$ cat src/rtl/sram_arb_pkg.sv
// Shared types for the SRAM bus arbiter: FSM state encoding and index-width helper.
package sram_arb_pkg;

  typedef enum logic [1:0] {
    S_ARB_IDLE,
    S_ARB_HANDOVER,
    S_ARB_OWNED,
    S_ARB_RELEASE
  } sram_arb_state_type;

  // Width needed to index n items; never narrower than one bit.
  function automatic int unsigned sram_arb_idx_w(input int unsigned n);
    return (n > 1) ? $clog2(n) : 1;
  endfunction

endpackage

$ cat src/rtl/sram_arb_picker.sv
// Combinational winner selection: fixed priority (lowest index) or round-robin
// starting from ptr_i. Requests must already exclude the default client.
module sram_arb_picker
  import sram_arb_pkg::*;
#(
  parameter int unsigned NUM_CLIENTS = 4,
  parameter int unsigned RR_MODE     = 0,
  localparam int unsigned IDX_W      = sram_arb_idx_w(NUM_CLIENTS)
) (
  input  logic [NUM_CLIENTS-1:0] req_i,
  input  logic [IDX_W-1:0]       ptr_i,
  output logic                   valid_o,
  output logic [NUM_CLIENTS-1:0] onehot_o,
  output logic [IDX_W-1:0]       idx_o
);

  int unsigned cand;
  logic        found;

  always_comb begin
    found    = 1'b0;
    onehot_o = '0;
    idx_o    = '0;
    cand     = 0;
    for (int unsigned k = 0; k < NUM_CLIENTS; k++) begin
      cand = (RR_MODE != 0) ? ((32'(ptr_i) + k) % NUM_CLIENTS) : k;
      if (!found && req_i[cand]) begin
        found          = 1'b1;
        onehot_o[cand] = 1'b1;
        idx_o          = IDX_W'(cand);
      end
    end
    valid_o = found;
  end

endmodule

$ cat src/rtl/sram_access_arbiter.sv
// SRAM bus owner: default client holds the bus when idle, others request/release it.
// Optional ownership watchdog enabled by defining SRAM_ARB_TIMEOUT_EN.
module sram_access_arbiter
  import sram_arb_pkg::*;
#(
  parameter int unsigned NUM_CLIENTS    = 4,
  parameter int unsigned ADDR_W         = 18,
  parameter int unsigned DATA_W         = 16,
  parameter int unsigned DEFAULT_CLIENT = 0,
  parameter int unsigned RR_MODE        = 0,
  parameter int unsigned TIMEOUT_CYCLES = 50_000_000,
  localparam int unsigned IDX_W         = sram_arb_idx_w(NUM_CLIENTS)
) (
  input  logic                          CLOCK_50_I,
  input  logic                          reset,
  input  logic [NUM_CLIENTS-1:0]        req,
  input  logic [NUM_CLIENTS-1:0]        done,
  input  logic [NUM_CLIENTS*ADDR_W-1:0] client_address,
  input  logic [NUM_CLIENTS*DATA_W-1:0] client_write_data,
  input  logic [NUM_CLIENTS-1:0]        client_we_n,
  output logic [NUM_CLIENTS-1:0]        grant,
  output logic [IDX_W-1:0]              owner,
  output logic [ADDR_W-1:0]             SRAM_address,
  output logic [DATA_W-1:0]             SRAM_write_data,
  output logic                          SRAM_we_n,
  output logic                          busy,
  output logic                          timeout_flag
);

  localparam logic [NUM_CLIENTS-1:0] DEF_MASK = NUM_CLIENTS'(1) << DEFAULT_CLIENT;
  localparam logic [IDX_W-1:0]       DEF_IDX  = IDX_W'(DEFAULT_CLIENT);

  sram_arb_state_type       state_q;
  logic [NUM_CLIENTS-1:0]   grant_q;
  logic [NUM_CLIENTS-1:0]   win_q;
  logic [IDX_W-1:0]         owner_q;
  logic [IDX_W-1:0]         rr_ptr_q;
  logic                     busy_q;

  logic                     pick_valid;
  logic [NUM_CLIENTS-1:0]   pick_onehot;
  logic [IDX_W-1:0]         pick_idx;
  logic [IDX_W-1:0]         ptr_next;
  logic                     we_sel;
  logic                     done_sel;
  logic                     wd_expire;

  sram_arb_picker #(
    .NUM_CLIENTS (NUM_CLIENTS),
    .RR_MODE     (RR_MODE)
  ) u_picker (
    .req_i    (req & ~DEF_MASK),
    .ptr_i    (rr_ptr_q),
    .valid_o  (pick_valid),
    .onehot_o (pick_onehot),
    .idx_o    (pick_idx)
  );

  always_comb begin
    ptr_next = (pick_idx == IDX_W'(NUM_CLIENTS - 1)) ? '0 : pick_idx + 1'b1;
  end

  // Bus mux follows the registered owner; turnaround states suppress writes.
  always_comb begin
    SRAM_address    = '0;
    SRAM_write_data = '0;
    we_sel          = 1'b1;
    done_sel        = 1'b0;
    for (int unsigned i = 0; i < NUM_CLIENTS; i++) begin
      if (owner_q == IDX_W'(i)) begin
        SRAM_address    = client_address[i*ADDR_W +: ADDR_W];
        SRAM_write_data = client_write_data[i*DATA_W +: DATA_W];
        we_sel          = client_we_n[i];
        done_sel        = done[i];
      end
    end
    SRAM_we_n = (state_q == S_ARB_HANDOVER || state_q == S_ARB_RELEASE) ? 1'b1 : we_sel;
  end

  always_ff @(posedge CLOCK_50_I) begin
    if (reset) begin
      state_q  <= S_ARB_IDLE;
      grant_q  <= '0;
      win_q    <= '0;
      owner_q  <= DEF_IDX;
      rr_ptr_q <= '0;
      busy_q   <= 1'b0;
    end else begin
      case (state_q)
        S_ARB_IDLE: begin
          if (pick_valid) begin
            state_q  <= S_ARB_HANDOVER;
            owner_q  <= pick_idx;
            win_q    <= pick_onehot;
            rr_ptr_q <= ptr_next;
            busy_q   <= 1'b1;
          end
        end
        S_ARB_HANDOVER: begin
          state_q <= S_ARB_OWNED;
          grant_q <= win_q;
        end
        S_ARB_OWNED: begin
          if (done_sel || wd_expire) begin
            state_q <= S_ARB_RELEASE;
            grant_q <= '0;
            owner_q <= DEF_IDX;
          end
        end
        S_ARB_RELEASE: begin
          state_q <= S_ARB_IDLE;
          busy_q  <= 1'b0;
        end
        default: state_q <= S_ARB_IDLE;
      endcase
    end
  end

`ifdef SRAM_ARB_TIMEOUT_EN
  localparam int unsigned CNT_W = sram_arb_idx_w(TIMEOUT_CYCLES);

  logic [CNT_W-1:0]  wd_cnt_q, wd_cnt_d;
  logic [ADDR_W-1:0] wd_addr_q;
  logic              tflag_q;

  assign wd_expire = (state_q == S_ARB_OWNED) && (wd_cnt_q == CNT_W'(TIMEOUT_CYCLES - 1));

  // Any owner write or address movement counts as activity and restarts the count.
  always_comb begin
    wd_cnt_d = wd_cnt_q + 1'b1;
    if (!SRAM_we_n || SRAM_address != wd_addr_q) wd_cnt_d = '0;
  end

  always_ff @(posedge CLOCK_50_I) begin
    if (reset) begin
      wd_cnt_q  <= '0;
      wd_addr_q <= '0;
      tflag_q   <= 1'b0;
    end else begin
      wd_addr_q <= SRAM_address;
      if (state_q == S_ARB_HANDOVER) begin
        wd_cnt_q <= '0;
        tflag_q  <= 1'b0;
      end else if (state_q == S_ARB_OWNED) begin
        wd_cnt_q <= wd_cnt_d;
        if (wd_expire) tflag_q <= 1'b1;
      end
    end
  end

  assign timeout_flag = tflag_q;
`else
  assign wd_expire    = 1'b0;
  assign timeout_flag = 1'b0;
`endif

  assign grant = grant_q;
  assign owner = owner_q;
  assign busy  = busy_q;

endmodule

$ cat config.mk
export PLATFORM = asap7
export DESIGN_NAME = sram_access_arbiter
export DESIGN_NICKNAME = d
export VERILOG_FILES = /design/src/rtl/sram_arb_pkg.sv /design/src/rtl/sram_arb_picker.sv /design/src/rtl/sram_access_arbiter.sv
export SDC_FILE = /design/constraint.sdc
export NUM_CORES = 1
export LEC_CHECK = 0
export BUFFER_PORTS_ARGS = -buffer_cell BUFx2_ASAP7_75t_R
export CORE_MARGIN = 1.5
export CORE_UTILIZATION = 45
export CORNER = WC
export DETAILED_ROUTE_END_ITERATION = 12
export PLACE_DENSITY = 0.95
export RECOVER_POWER = 50
export SYNTH_ARGS = -nofsm -noshare
export SYNTH_HDL_FRONTEND = slang
export SYNTH_SLANG_ARGS = --single-unit
export TNS_END_PERCENT = 20
$ cat constraint.sdc
# times in ps, capacitances in fF
create_clock -name CLOCK_50_I -period 810 [get_ports CLOCK_50_I]
set_clock_uncertainty 20 [all_clocks]
set_input_delay 0 -clock CLOCK_50_I [delete_from_list [all_inputs] [get_ports CLOCK_50_I]]
set_output_delay 0 -clock CLOCK_50_I [all_outputs]
set_load 2 [all_outputs]
Yosys cells after proc, flatten, opt, wreduce, memory -nomap -nowiden
Index checks and enable logic that the tools add are counted.
{"block": "totals", "word_cells": 63, "register_bits": 12, "in_bits": 150, "out_inout_bits": 43}
{"block": "op_classes", "n_eq_ne": 8, "n_mux": 35, "n_reduce_logical": 15}
{"cell": "2-to-1 mux 18 bit", "count": 4}
{"cell": "2-to-1 mux 16 bit", "count": 4}
{"cell": "2-to-1 mux 1 bit", "count": 16}
{"cell": "2-to-1 mux 2 bit", "count": 6}
{"cell": "== test 2 bit (second input constant)", "count": 4}
{"cell": "case mux 2 bit (4 select lines)", "count": 1}
{"cell": "case mux 4 bit (2 select lines)", "count": 1}
{"cell": "AND reduction 2 bit", "count": 4}
{"cell": "nonzero test 2 bit", "count": 3}
{"cell": "== test 2 x 1 -> 1 bit (second input constant)", "count": 2}
{"cell": "zero test 2 bit", "count": 2}
{"cell": "2-to-1 mux 4 bit", "count": 1}
{"cell": "inequality test 2 bit (second input constant)", "count": 2}
{"cell": "case mux 2 bit (2 select lines)", "count": 1}
{"cell": "AND reduction 3 bit", "count": 1}
{"cell": "logical AND 1 bit", "count": 2}
{"cell": "zero test 1 bit", "count": 2}
{"cell": "case mux 1 bit (2 select lines)", "count": 1}
{"cell": "logical OR 1 bit", "count": 1}

Depth between registers and ports, before layout
Gate-level depths: netlist (run 1).
{"block": "depth", "depth_word": 9, "ltp_mapped": 7, "depth_no_buf": 5}

Cells and area by module
Synthesis (run 1) repeated with hierarchy kept, for this count alone.
{"block": "unflattened", "hier_cells": 328, "hier_area_um2": 32.674}
{"module": "sram_access_arbiter", "cells_per_inst": 317, "seq_area_each_um2": 4.374, "area_each_um2": 31.697, "instances": 1}
{"module": "sram_arb_picker", "cells_per_inst": 11, "seq_area_each_um2": 0.000, "area_each_um2": 0.977, "instances": 1}

Worst setup path before layout (run 1)
Ideal clock, no wire load.
{"block": "synth_timing", "kind": "register -> register", "startpoint": "reg owner_q[1] (netlist: owner[1])", "endpoint": "reg owner_q[0] (netlist: owner[0])", "path_stages_with_launch": 8, "setup_slack_ps": 460.1, "period_less_slack_ps": 349.9, "t_arrival_ps": 302.3, "n_path_buf": 2, "t_required_ps": 762.4, "cell_sequence": "DFFHQNx1 BUFx6f AND2x4 AO21x1 AO22x2 OAI21x1 AO32x1 BUFx2"}
{"block": "synth_via", "elab_chain_cells": 7, "elab_cells_between_ends": 10, "cone_classes": "4 x eq/ne; 4 x mux; 2 x reduce/logical"}
{"element": "start: declaration", "line_no": "sram_access_arbiter.sv:36", "rtl": "logic [IDX_W-1:0] owner_q;"}
{"element": "start signal: assignment", "line_no": "sram_access_arbiter.sv:93", "rtl": "owner_q <= pick_idx;"}
{"element": "zero test 2 bit", "line_no": "sram_access_arbiter.sv:70", "rtl": "if (owner_q == IDX_W'(i)) begin"}
{"element": "2-to-1 mux 1 bit (3 in series)", "line_no": "sram_access_arbiter.sv:70"}
{"element": "2-to-1 mux 1 bit *", "line_no": "sram_access_arbiter.sv:70"}
{"element": "inequality test 2 bit (no source line) *"}
{"element": "AND reduction 3 bit (no source line) *"}
Mark *: on every way between the ends. The rest lies on a longest branch, timed or not.
A chain may end at the register's enable or synchronous reset.

Final worst setup path (run 1)
{"block": "layout_timing", "startpoint": "reg owner_q[0] (netlist: owner[0])", "endpoint": "out SRAM_we_n"}
{"block": "layout_via", "elab_chain_cells": 6, "elab_cells_between_ends": 9, "cone_classes": "3 x eq/ne; 5 x mux; 1 x reduce/logical"}
{"element": "zero test 2 bit", "line_no": "sram_access_arbiter.sv:70"}
{"element": "2-to-1 mux 1 bit (3 in series)", "line_no": "sram_access_arbiter.sv:70"}
{"element": "2-to-1 mux 1 bit *", "line_no": "sram_access_arbiter.sv:70"}
{"element": "2-to-1 mux 1 bit *", "line_no": "sram_access_arbiter.sv:77", "rtl": "SRAM_we_n = (state_q == S_ARB_HANDOVER || state_q == S_ARB_RELEASE) ? 1'b1 : we_sel;"}
{"element": "end: declaration", "line_no": "sram_access_arbiter.sv:25", "rtl": "output logic SRAM_we_n,"}
Marked as above.

==> metrics.txt, run 1 <==
Hold WC Path Type in -> reg; DP Area ~43 um^2; CP max FO 38; total track usage between 10% and 20%; first-pass GRT wire length 1640 um; Rows 29; total die area ~120 um^2; share of the synthesized area in the top cell type ~22%; Placeable Area 63.0 um^2; final setup TNS 0 ps; initial core utilization between 40 and 50%; Avg Inst Size Synth about 0.096 um^2; clock buffer depth 2; crit path DAT between 600 and 700 ps; routed wl M3 roughly 450 um; Max Cap Viol 0; status finished, violations left; DP HPWL ~900 um; Final Cell Area 44.4 um^2; final period utilization between 80% and 90%; power share of the clock group approximately 8.5%; Sw Pwr 0.0350 mW; Final Net Count 640; Slew @ Worst Pin just under 400 ps; CTS tree built; CP required 790 ps; clk root buf BUFx2; Ports around 190; Peak Freq roughly 1.5 GHz; die height 11.1 um; CTS clock-pin slew for the worst setup and hold paths around 32 ps; final non-filler cell total about 550; final max-slew violation count 38; cell count after synthesis approximately 310; Comb pwr share approximately 72%; count leader, synth AO21x1; Synth area leaders AO21x1 (22%), AND2x2 (22%), OA21x2 (13%); cell accounting for the most synthesized area AO21x1; Synth Warn # 1; Mapped Area between 20 and 30 um^2; largest net degree at the start of global routing 50; PD cells 2180 nW/um^2; via count between 3k and 4k; final WL 1110 um; Final GP Congestion ~0.52; floorplan die width roughly 11 um; top_reg_cell synth DFFHQNx1; Setup Buffers After CTS 0; unique cell type count in the Yosys netlist 24; DR DRC count 0; placed cell count around 530; Slew HR -22.8%; Final setup viols 0; drt initial violations 112; share of layout cells above drive strength 1 between 70% and 80%; Worst setup SP type flip-flop; vias per cell 6.37; M4 Routed Length around 170 um; CP Class reg -> out; number of H-tree levels 1; Hold Fails Final Rpt 0; cell-internal power a little over 0.06 mW; Max IR drop VDD approximately 0.00055 V; Worst-Skew Late Latency around 60 ps; TritonRoute pass-1 iters 4; sequential share of the synthesized area 10.8%; M2 wire length approximately 380 um; CTS Buf Count 3; Switching Fraction 36.3%; RSZ-0062 raised after global routing no; vias in the first global route 3,306; Syn-to-layout area delta 50.1%; WL/cell 2.03 um; Ant. Diodes 0; Post-synth top cells AO21x1 (76), AND2x2 (75), OA21x2 (38); LEAKAGE 533 nW; Final ANT Viol Nets 0; Tmin final approximately 650 ps; hold_ws roughly 15 ps; register bit count reported by yosys 11; async set-reset flop share out of synthesis 0%; Port-buffer cells between 150 and 200; clock sink total 11; Overflow after GRT 0; sequential share of power between 10% and 20%; failing checks slew limit; CP Capture Type primary output
metrics by stage:
| stage | setup WS, ps | util (%) | power, mW |
|---|---|---|---|
| after global placement | 270 | 68.3 | 0.0866 |
| after global routing | 122 | 70.5 | 0.100 |
| after detailed placement | 269 | 68.3 | 0.0875 |
| after floorplan | 460 | - | 0.0671 |
| after CTS | 198 | 70.5 | 0.0965 |
| final | 159 | 70.5 | 0.0966 |
kinds of logic (layout without fill, tap and decap cells):
kind of cell / after synthesis / count (layout) / share of synthesized area, %
AOI/OAI and AO/OA: 131 / 131 / 42.9
and+or+nand+nor: 123 / 123 / 36.6
buffers and inverters: 41 / 222 / 9.47
DFF: 11 / 11 / 10.8
other: 1 / 2 / 0.148
registers in the layout (all words and copies together) (netlist names):
register	flops
owner	2
win_q	3
grant	3
state_q	2
busy	1
routing by layer:
metal / GRT usage [%] / vias to the layer above / share of wire, %
M5: 5.33 / 0 / 9.6
M4: 4.74 / 92 / 15
M1: - / 1388 / -
M6: 0 / 0 / 0
M7: 0 / - / 0
M3: 18.9 / 301 / 41
M2: 21.8 / 1705 / 34
layout make-up:
| type | instances | area, um^2 |
|---|---|---|
| Tie cell | 2 | 0.0875 |
| Inverter | 12 | 0.554 |
| Clock buffer | 4 | 0.292 |
| Multi-Input combinational cell | 254 | 23.5 |
| Timing Repair Buffer | 206 | 15.0 |
| Tap cell | 58 | 1.69 |
| Sequential cell | 11 | 3.24 |
| Fill cell | 357 | 18.6 |
final timing paths:
path,to,start,slack [ps],cells after the start
setup / recovery,SRAM_we_n,owner[0]$_SDFFE_PP0P_,159,4
hold / removal,win_q[1]$_SDFFE_PP0P_,req[1],15,4
setup reg to reg,grant[2]$_SDFFE_PP0P_,owner[0]$_SDFFE_PP0P_,179,5
hold reg to reg,grant[3]$_SDFFE_PP0P_,grant[3]$_SDFFE_PP0P_,57,1
cells in the final DEF, fill, tap and decap left out, types with 6 or more instances in the layout:
master | synthesis | final
INVx1 | 10 | 11
OA21x2 | 38 | 38
BUFx2 | 24 | 209
DFFHQNx1 | 11 | 9
AND2x2 | 75 | 75
OR2x2 | 34 | 34
AO21x1 | 76 | 76
NAND2x1 | 6 | 6
worst max-delay path, cell delays in order (launching register included):
cell      delay [ps]
DFFHQNx2         179
INVx1            217
AO221x1          115
AO21x1            27
BUFx2             31
power groups by stage:
stage	Clock [mW]	Sequential, mW	Combinational, mW
final	0.00817	0.0184	0.0700
after global routing	0.00865	0.0187	0.0731
after CTS	0.00812	0.0185	0.0699
after detailed placement	0	0.0190	0.0686
after global placement	0	0.0189	0.0677
after floorplan	0	0.0158	0.0513
repair_timing:
item | CTS | global route
hold buffers | 15 | 0
hold endpoints to repair | 10 | 0
gates resized for setup | 0 | 0
endpoints found under the setup margin | 0 | 0
(Power assumes the default switching activity.)
==> run 2, diff against run 1 <==
Settings changed: ABC_AREA from default to 1, CORE_UTILIZATION 45 to 38.
Clock period 810 ps to 615 ps, I/O delays scaled along.
==> metrics.txt, run 2 <==
status finished clean; crit path DAT approximately 530 ps; total track usage ~10%; final max-slew violation count 0; Mapped Area 23.6 um^2; Setup Buffers After CTS 0; Hold Fails Final Rpt 0; cell count after synthesis 200; Placeable Area a little under 60 um^2; total die area roughly 120 um^2; cell-internal power around 0.064 mW; Port-buffer cells 189; Slew HR a little over 40%; LEAKAGE about 420 nW; Peak Freq 1.82 GHz; commonest cells after routing, fill and taps aside BUFx2 (200), AO21x1 (38), AO22x1 (35); Ant. Diodes 0; WL/cell between 2 and 2.5 um; Final GP Congestion 0.523; via count 2,999; hold_ws 5.37 ps; hold_buf cts 6; CTS clock-pin slew for the worst setup and hold paths 34 ps; Worst-Skew Late Latency slightly below 60 ps; Rows 28; flop2flop setup slack around 180 ps; total power draw 0.105 mW; Tmin final approximately 550 ps; floorplan die width between 10 and 15 um; power share of the clock group between 10% and 20%; top_reg_cell synth DFFHQNx1; cell accounting for the most synthesized area OA22x2; DP Area between 30 and 40 um^2; CTS Buf Count 3; Comb pwr share 69.6%; vias per cell 6.86; Synth area leaders OA22x2 (21%), AO22x1 (19%), AO21x1 (14%); CP Capture Type primary output; largest net degree at the start of global routing 37; CP max FO 34; TritonRoute pass-1 iters 4; die height 10.9 um; clk root buf BUFx2; Post-synth top cells AO21x1 (38), AO22x1 (35), OA22x2 (34); Hold WC Path Type in -> reg; Synth Warn # 1; Slew @ Worst Pin around 190 ps; Sw Pwr approximately 0.040 mW; share of the synthesized area in the top cell type a little over a fifth; PD cells 2760 nW/um^2; CP required 595 ps; clock sink total 11; Worst setup SP type flip-flop; Overflow after GRT 0; CP Class reg -> out; sequential share of the synthesized area 13.6%; clock buffer depth 2; CTS tree built; Final setup viols 0; final period utilization roughly 89%; cts repair resizes 0; unique cell type count in the Yosys netlist 25; initial core utilization approximately two fifths; final WL roughly 1000 um; first-pass GRT wire length 1560 um; vias in the first global route roughly 2.9k; Max IR drop VDD ~0.00069 V; share of layout cells above drive strength 1 about 65%; Ports 193; Final ANT Viol Nets 0; sequential share of power between 20% and 30%; final setup TNS 0 ps; commonest non-fill, non-tap cell in the layout BUFx2; DP HPWL roughly 900 um; Max Cap Viol 0; count leader, synth AO21x1; Final Net Count between 500 and 600; register bit count reported by yosys 11; number of H-tree levels 1; Final Cell Area about 38 um^2; DR DRC count 0; Avg Inst Size Synth ~0.12 um^2; Switching Fraction 38.3%; Syn-to-layout area delta 61.0%; RSZ-0062 raised after global routing no; drt initial violations between 100 and 150; async set-reset flop share out of synthesis 0%
run 2: changes by cell type after synthesis, sizes merged, moves of 5 or more:
cell  previous run  this run
AND2            76         4
AO22             1        35
OA21            38         2
BUF             29        20
INV             12        17
AO21            76        38
OR2             34         0
OA22             0        34
run 2: cell type report:
type	instances	area, um^2
Tie cell	2	0.0875
Inverter	17	0.904
Sequential cell	11	3.21
Tap cell	56	1.63
Multi-Input combinational cell	151	17.6
Clock buffer	4	0.292
Fill cell	325	21.2
Timing Repair Buffer	196	14.3
run 2: cell families (layout without fill, tap and decap cells):
group	Yosys count	count (layout)	synth area share, %
buf+inv	37	217	11.7
other cells	1	2	0.185
compound gates	120	120	61.1
simple gates	31	31	13.5
flops	11	11	13.6
run 2: final timing paths:
check / start / end / cells after the start
worst max-delay path: owner[1]$_SDFFE_PP0P_ / SRAM_address[0] / 4
worst min-delay path: req[2] / win_q[2]$_SDFFE_PP0P_ / 4
worst max register to register: owner[1]$_SDFFE_PP0P_ / grant[2]$_SDFFE_PP0P_ / 6
worst min register to register: win_q[1]$_SDFFE_PP0P_ / win_q[1]$_SDFFE_PP0P_ / 1
run 2: worst max-delay path, cell delays in order, from the launching register on:
cell,delay (ps)
DFFHQNx1,148
NOR2x2,97
INVx2,121
OA22x2,60
BUFx2,35
run 2: power groups by stage:
stage / clock network [mW] / registers, mW / logic, mW
after global placement: 0 / 0.0215 / 0.0715
after CTS: 0.0107 / 0.0210 / 0.0733
after floorplan: 0 / 0.0206 / 0.0476
after global routing: 0.0116 / 0.0211 / 0.0761
final: 0.0108 / 0.0210 / 0.0730
after detailed placement: 0 / 0.0216 / 0.0726
run 2: per-stage QoR:
stage          std cells  setup slack [ps]  utilization [%]
2_1_floorplan        201               291                -
6_report             437              65.3             64.2
3_5_place_dp         427               139             63.0
3_3_place_gp         427               144             63.0
5_1_grt              437              47.8             64.2
4_1_cts              437              67.9             64.2
run 2: metal layers:
layer | wire (um) | track usage, % | vias to the layer above
M1 | - | - | 1122
M2 | 332 | 19.7 | 1477
M3 | 422 | 18.7 | 305
M4 | 172 | 5.78 | 95
M5 | 120 | 6.32 | 0
M6 | 0 | 0 | 0
M7 | 0 | 0 | -
